## config.mk

```make
export PLATFORM = ihp-sg13g2
export DESIGN_NAME = regfile_access_ctrl
export DESIGN_NICKNAME = d
export VERILOG_FILES = /design/src/rtl/regfile_pkg.sv /design/src/rtl/rr_arbiter2.sv /design/src/rtl/regfile_access_ctrl.sv
export SDC_FILE = /design/constraint.sdc
export NUM_CORES = 1
export LEC_CHECK = 0
export CORE_MARGIN = 35
export CORE_UTILIZATION = 50
export DETAILED_ROUTE_END_ITERATION = 16
export DONT_BUFFER_PORTS = 1
export PLACE_DENSITY = 0.7
export SYNTH_ARGS = -nofsm -noshare
export SYNTH_HDL_FRONTEND = slang
export SYNTH_SLANG_ARGS = --single-unit
```

## constraint.sdc

```tcl
create_clock -name clk -period 1.6 [get_ports clk]
set_clock_uncertainty 0.15 [all_clocks]
set_input_delay 0.4 -clock clk [delete_from_list [all_inputs] [get_ports clk]]
set_output_delay 0.4 -clock clk [all_outputs]
set_load 0.01 [all_outputs]
```

## src/rtl/regfile_pkg.sv

```systemverilog
// Shared constants and types for the register-file access sequencer.
// Command struct widths follow the default DATA_W/ADDR_W below.
package regfile_pkg;

    localparam int DATA_W = 8;
    localparam int ADDR_W = 3;

    typedef enum logic [2:0] {
        IDLE,
        RD,
        WR_SETUP,
        WR_STROBE,
        WR_HOLD
    } state_e;

    typedef enum logic {
        REQ_A,
        REQ_B
    } req_id_e;

    typedef struct packed {
        logic              write;
        logic [ADDR_W-1:0] addr;
        logic [DATA_W-1:0] wdata;
    } cmd_t;

    function automatic req_id_e other_req(input req_id_e id);
        return (id == REQ_A) ? REQ_B : REQ_A;
    endfunction

endpackage

```

## src/rtl/rr_arbiter2.sv

```systemverilog
// Two-way round-robin arbiter. The priority pointer flips to the other side
// after every grant; grants are only issued while enabled.
module rr_arbiter2
    import regfile_pkg::*;
(
    input  logic clk,
    input  logic rst,
    input  logic i_en,
    input  logic i_valid_a,
    input  logic i_valid_b,
    output logic o_grant_a,
    output logic o_grant_b
);

    req_id_e r_ptr;

    always_comb begin
        o_grant_a = 1'b0;
        o_grant_b = 1'b0;
        if (i_en) begin
            if (i_valid_a && i_valid_b) begin
                o_grant_a = (r_ptr == REQ_A);
                o_grant_b = (r_ptr == REQ_B);
            end else begin
                o_grant_a = i_valid_a;
                o_grant_b = i_valid_b;
            end
        end
    end

    always_ff @(posedge clk or posedge rst) begin
        if (rst) begin
            r_ptr <= REQ_A;
        end else if (o_grant_a) begin
            r_ptr <= other_req(REQ_A);
        end else if (o_grant_b) begin
            r_ptr <= other_req(REQ_B);
        end
    end

endmodule

```

## src/rtl/regfile_access_ctrl.sv

```systemverilog
// Arbitrates two requesters onto the register file ports and sequences the
// level-sensitive write strobe (setup, one-cycle enable, hold).
//
// state     | meaning
// IDLE      | arbitrate, accept one command
// RD        | read address presented, data captured at end of cycle
// WR_SETUP  | write address/data stable, enable low
// WR_STROBE | write enable high for one cycle
// WR_HOLD   | enable low, address/data held, response issued next
module regfile_access_ctrl #(
    parameter int DATA_W = regfile_pkg::DATA_W,
    parameter int ADDR_W = regfile_pkg::ADDR_W
) (
    input  logic              clk,
    input  logic              reset,
    input  logic              a_req_valid,
    output logic              a_req_ready,
    input  logic              a_req_write,
    input  logic [ADDR_W-1:0] a_req_addr,
    input  logic [DATA_W-1:0] a_req_wdata,
    output logic              a_rsp_valid,
    output logic [DATA_W-1:0] a_rsp_data,
    input  logic              b_req_valid,
    output logic              b_req_ready,
    input  logic              b_req_write,
    input  logic [ADDR_W-1:0] b_req_addr,
    input  logic [DATA_W-1:0] b_req_wdata,
    output logic              b_rsp_valid,
    output logic [DATA_W-1:0] b_rsp_data,
    output logic [ADDR_W-1:0] rf_write_addr,
    output logic [DATA_W-1:0] rf_write_data,
    output logic              rf_write_enable,
    output logic [ADDR_W-1:0] rf_read_addr,
    input  logic [DATA_W-1:0] rf_read_data,
    output logic              busy
);
    import regfile_pkg::*;

    state_e            r_state;
    state_e            w_state_nxt;
    cmd_t              r_cmd;
    cmd_t              w_cmd_in;
    req_id_e           r_owner;
    logic              r_we;
    logic              w_arb_en;
    logic              w_grant_a;
    logic              w_grant_b;
    logic              w_accept;
    logic              w_rsp_fire;
    logic [DATA_W-1:0] w_rsp_data;
    logic              r_a_rsp_valid;
    logic              r_b_rsp_valid;
    logic [DATA_W-1:0] r_a_rsp_data;
    logic [DATA_W-1:0] r_b_rsp_data;

    // Gating with reset keeps both readies low while reset is held.
    assign w_arb_en = (r_state == IDLE) && !reset;

    rr_arbiter2 u_arb (
        .clk       (clk),
        .rst       (reset),
        .i_en      (w_arb_en),
        .i_valid_a (a_req_valid),
        .i_valid_b (b_req_valid),
        .o_grant_a (w_grant_a),
        .o_grant_b (w_grant_b)
    );

    assign a_req_ready = w_grant_a;
    assign b_req_ready = w_grant_b;
    assign w_accept    = w_grant_a | w_grant_b;

    always_comb begin
        w_cmd_in       = '0;
        w_cmd_in.write = a_req_write;
        w_cmd_in.addr  = a_req_addr;
        w_cmd_in.wdata = a_req_wdata;
        if (w_grant_b) begin
            w_cmd_in.write = b_req_write;
            w_cmd_in.addr  = b_req_addr;
            w_cmd_in.wdata = b_req_wdata;
        end
    end

    always_comb begin
        w_state_nxt = r_state;
        case (r_state)
            IDLE: begin
                if (w_accept) begin
                    w_state_nxt = w_cmd_in.write ? WR_SETUP : RD;
                end
            end
            RD:        w_state_nxt = IDLE;
            WR_SETUP:  w_state_nxt = WR_STROBE;
            WR_STROBE: w_state_nxt = WR_HOLD;
            WR_HOLD:   w_state_nxt = IDLE;
            default:   w_state_nxt = IDLE;
        endcase
    end

    // Enable comes straight from a flop so the register file never sees a glitch.
    always_ff @(posedge clk or posedge reset) begin
        if (reset) begin
            r_state <= IDLE;
            r_we    <= 1'b0;
        end else begin
            r_state <= w_state_nxt;
            r_we    <= (w_state_nxt == WR_STROBE);
        end
    end

    always_ff @(posedge clk or posedge reset) begin
        if (reset) begin
            r_cmd   <= '0;
            r_owner <= REQ_A;
        end else if (w_accept) begin
            r_cmd   <= w_cmd_in;
            r_owner <= w_grant_b ? REQ_B : REQ_A;
        end
    end

    assign w_rsp_fire = (r_state == RD) || (r_state == WR_HOLD);
    assign w_rsp_data = r_cmd.write ? r_cmd.wdata : rf_read_data;

    always_ff @(posedge clk or posedge reset) begin
        if (reset) begin
            r_a_rsp_valid <= 1'b0;
            r_b_rsp_valid <= 1'b0;
            r_a_rsp_data  <= '0;
            r_b_rsp_data  <= '0;
        end else begin
            r_a_rsp_valid <= w_rsp_fire && (r_owner == REQ_A);
            r_b_rsp_valid <= w_rsp_fire && (r_owner == REQ_B);
            if (w_rsp_fire && (r_owner == REQ_A)) begin
                r_a_rsp_data <= w_rsp_data;
            end
            if (w_rsp_fire && (r_owner == REQ_B)) begin
                r_b_rsp_data <= w_rsp_data;
            end
        end
    end

    assign a_rsp_valid     = r_a_rsp_valid;
    assign a_rsp_data      = r_a_rsp_data;
    assign b_rsp_valid     = r_b_rsp_valid;
    assign b_rsp_data      = r_b_rsp_data;
    assign rf_write_addr   = r_cmd.addr;
    assign rf_write_data   = r_cmd.wdata;
    assign rf_write_enable = r_we;
    assign rf_read_addr    = r_cmd.addr;
    assign busy            = (r_state != IDLE);

endmodule
```

[After elaboration in Yosys (flattened, before gate mapping)]
Index checks and enable logic that the tools add are counted.
Cells by class
  equality and inequality tests: 5
  mux-type cells: 12
  bitwise logic cells: 3
  reduce and logical (&&, ||, !) cells: 9
Operators by type and width (count)
  12-bit 2-to-1 mux: 1
  3-bit by 2-bit equality test with 1-bit output (second input constant): 3
  3-bit case mux with 3 select lines: 1
  8-bit 2-to-1 mux: 1
  1-bit 2-to-1 mux: 7
  1-bit logical AND: 4
  3-bit by 1-bit equality test with 1-bit output (second input constant): 1
  3-bit equality test (second input constant): 1
  3-bit zero test: 1
  3-bit 2-to-1 mux: 1
  3-bit nonzero test: 1
  2-bit 2-to-1 mux: 1
  1-bit inverter: 2
  2-bit nonzero test: 1
  1-bit zero test: 1
  1-bit logical OR: 1
  1-bit OR: 1
Storage, ports and cells
  flip-flop bits (word level): 36
  input port bits: 36
  output and inout bits: 36
  logic and storage cells: 40

[Depth between registers and ports, before layout]
  depth in word-level cells: 8
  depth in mapped cells: 5
  mapped depth without buffers: 4

[Cells and area by module]
Synthesis repeated with hierarchy kept, for this count alone.
Second synthesis, totals
  cell total of the unflattened synthesis: 154
  area total of the unflattened synthesis: 3022.8 sq um
By module, submodules not included
  regfile_access_ctrl: instances 1, cells each 145, area each 2906.7 sq um, seq. area each 1714.6 sq um
  rr_arbiter2: instances 1, cells each 9, area each 116.1 sq um, seq. area each 49.0 sq um

[Worst setup path before layout]
OpenSTA, ideal clock, no wires.
  path type: input to output
  start: in reset
  end: out b_req_ready
  arrival: 1.274 ns
  required time: 1.050 ns
  slack: -0.224 ns
  cell stages on the path: 3
  buffers on the path: 0
  cell sequence: inv_1 nand2b_1 nor2_1
Between the ends
  word-level cells in the longest chain between the ends: 3
Ends and longest elaborated chain
  from (decl): RTL line regfile_access_ctrl.sv:15  | input logic reset,
  1-bit zero test (no line)
  1-bit logical AND: RTL line regfile_access_ctrl.sv:57  | assign w_arb_en = (r_state == IDLE) && !reset;
  1-bit 2-to-1 mux: RTL line rr_arbiter2.sv:20  | if (i_en) begin
  to (decl): RTL line regfile_access_ctrl.sv:24  | output logic b_req_ready,
No other way between the ends.

[Worst setup path after layout]
  start: reg r_state[2]
  end: out b_req_ready
Between the ends
  word-level cells in the longest chain between the ends: 3
Ends and longest elaborated chain
  from (decl): RTL line regfile_access_ctrl.sv:39  | state_e r_state;
  from (signal assigned): RTL line regfile_access_ctrl.sv:107  | r_state <= w_state_nxt;
  3-bit zero test: RTL line regfile_access_ctrl.sv:57
  1-bit logical AND: RTL line regfile_access_ctrl.sv:57
  1-bit 2-to-1 mux: RTL line rr_arbiter2.sv:20
No other way between the ends.

==> key figures <==
Status
  – Outcome: finished, final reports clean

Timing
  – Final Cycle Share: 0.951
  – Period minus WS final: 1.52 ns
  – Slew Viols, Final: 0
  – PnR worst setup slack: 0.0781 ns
  – Setup TNS: 0 ns
  – Max-fanout violation count: 0
  – Slew HR: 0.862
  – Setup violators final: 0
  – Worst slew pin tran: 0.345 ns
  – Final Hold Fails: 0
  – Max frequency: 657 MHz
  – Unrepaired setup endpoints after global routing: false

Final layout
  – Area Growth Syn to Fin: 3.34%
  – Layout cell share with drive strength beyond 1: 0.0778
  – Ant diodes: 0
  – Total Nets Final: 201
  – Final instance area: 3200 sq um
  – Finished Core Util: 0.541
  – Fillers: 327

GRT
  – Metal4 Usage GRT: 0
  – All-Layer GR Usage: 0.0448
  – Global routing usage on Metal3: 0.0802
  – Pin count of the biggest net entering global routing: 17
  – Initial antenna violation count: 0
  – GRT Metal2 Usage: 0.101
  – Total grt overflow: 0
  – First-pass GRT wire length: 9.91 mm
  – GR peak layer: Metal2
  – Vias in the first global route: 1207

Routing
  – 1st-pass router iterations: 4
  – Routed Antenna Nets: 0
  – Post-Route WL: 7.17 mm
  – Starting DRC count in detailed routing: 44
  – Drt wl/cell: 43.0 microns
  – Drt via density: 6.67
  – DRC errors left: 0
  – Routed vias: 1114

Synth
  – Count leader, synth: dfrbpq_1
  – Synth area leader: dfrbpq_1
  – Yosys warns: 1
  – Post-synthesis sequential area ratio: 0.569
  – Top FF cell, synth: dfrbpq_1
  – Most frequent cells after synthesis: dfrbpq_1 (36), mux2_1 (24), buf_1 (20)
  – Net Count, Synth: 198
  – Largest cells by area after synthesis: dfrbpq_1 (57%), mux2_1 (14%), a22oi_1 (4.9%)
  – Mapped Avg Cell Area: 19.1 sq um
  – Synthesized cell area: 3100 sq um
  – Post-synth top area share: 0.569
  – Syn Inst Count: 162
  – Yosys cell types: 16
  – Number of synthesized register bits: 36

Die
  – Die Area: 22100 sq um
  – Die height: 149 microns
  – Die outline width: 149 microns
  – Tap cells: 0
  – # rows: 20
  – Initial Utilization: 0.524
  – I/O Pins: 72
  – CORE AREA: 5910 sq um

Worst setup path
  – CP dominant cell by count: nand2b_1
  – Crit. End Element: primary output
  – Critical Path Max Stage Delay: 0.22 ns
  – Crit start category: register
  – Worst path cell trace: nor2_1, nand2b_1, nand2b_1, nor2_2
  – CP Class: reg -> out
  – Crit path max fanout: 4
  – CP arrival: 0.97 ns
  – Worst path required time: 1.05 ns
  – CP Buf/Inv Count: 0
  – Slowest CP cell: dfrbpq_1
  – Delay-heaviest family, CP: simple AND/OR/NAND/NOR gates

Clock network
  – H-tree levels: 3
  – CTS tree: done
  – Clk buf depth: 2
  – Clock latency on the worst-skew pair: 0.22 ns
  – Root buffer cell: buf_4
  – CTS clk-pin slew, worst paths: 0.04 ns
  – Num CTS Buffers: 9
  – CTS Sinks: 36

Hold path
  – Hold WC Path Type: in -> reg

Flow run
  – Max-Cap Viols: 0

Placement
  – Number of buffers added on ports: 0
  – RD Place Congestion: 0.568
  – Placed inst area: 3050 sq um
  – Setup slack at placement: 0.222 ns
  – Detail Placement HPWL: 6.15 mm

Power
  – Power Density: 990 nW/um^2
  – PnR Total Power: 3.17 mW
  – Max VDD drop: 11.8 mV
  – Cell leakage power: 185 nW
-- final cells by class --
type,instances,area (sq um),share of cell area
flip-flops and latches,36,1760,0.551
multi-input cells,88,1090,0.340
clock buffers,9,131,0.0408
repair buffers,14,109,0.0340
inverters,16,88.9,0.0278
clock inverters,4,21.8,0.00680
-- worst reg2reg max path, stage by stage, from the launching register on --
cell      delay (ns)
dfrbpq_1        0.22
xnor2_1         0.11
nor2_1          0.08
and2_1          0.25
buf_1           0.16
mux2_1          0.18
-- layout by cell type, fill, tap and decap left out --
master	synthesis	final
nor2b_1	3	3
nor2_1	5	4
o21ai_1	14	14
nand2_1	3	3
nand3b_1	11	11
inv_1	16	19
a21oi_1	2	2
buf_4	0	10
nand2b_1	4	4
nor2_2	0	1
nor4_2	1	1
a22oi_1	14	14
mux2_1	24	24
inv_2	0	1
xnor2_1	1	1
and2_1	6	6
buf_1	20	13
dfrbpq_1	36	36
-- power by group --
group,internal [mW],switching (mW)
combinational,0.378,0.302
clock,0.213,0.203
sequential,1.76,0.316
total,2.35,0.822
-- state kept, by name, indices dropped and copies added (netlist names) --
signal	cells
b_rsp_valid	1
r_cmd	1
rf_read_addr	3
r_owner	1
rf_write_enable	1
a_rsp_valid	1
b_rsp_data	8
rf_write_data	8
r_state	3
u_arb.r_ptr	1
a_rsp_data	8
-- kinds of logic (layout without fill, tap and decap cells) --
logic type | Yosys count | after routing | share of synthesized area
buffers and inverters | 38 | 43 | 0.0808
DFF | 36 | 36 | 0.569
and+or+nand+nor | 33 | 33 | 0.109
AOI/OAI and AO/OA | 30 | 30 | 0.0959
muxes | 24 | 24 | 0.141
xor gates and xnor gates | 1 | 1 | 0.00468
-- stage by stage --
stage | cells | hold WS (ns)
2_1_floorplan | 162 | 0.120
3_3_place_gp | 154 | 0.138
3_5_place_dp | 154 | 0.145
4_1_cts | 167 | 0.143
5_1_grt | 167 | 0.135
6_report | 167 | 0.147
-- per-layer routing --
metal | share of wire | vias to the layer above | wire length (microns)
Metal3 | 0.50 | 15 | 3590
Metal4 | 0.0075 | 0 | 54
Metal2 | 0.49 | 521 | 3530
Metal1 | - | 578 | -
Metal5 | 0 | - | 0
-- repair_timing --
item / CTS / global route
setup buffers: 0 / 0
hold endpoints to repair: 0 / 0
hold buffers: 0 / 0
gates resized for setup: 0 / 1
setup endpoints to repair: 0 / 1
-- worst paths after layout --
kind,startpoint,end,slack [ns],cells after the start
worst max-delay path,r_state[2],b_req_ready,0.08,4
worst min-delay path,a_req_valid,u_arb.r_ptr,0.15,2
worst max register to register,r_state[2],b_rsp_data[5],0.34,5
worst min register to register,u_arb.r_ptr,u_arb.r_ptr,0.16,1
max in group asynchronous,reset,b_rsp_data[2],0.60,3
min in group asynchronous,reset,rf_write_data[3],0.19,1
Note: power is estimated with default switching activity, not from simulation.
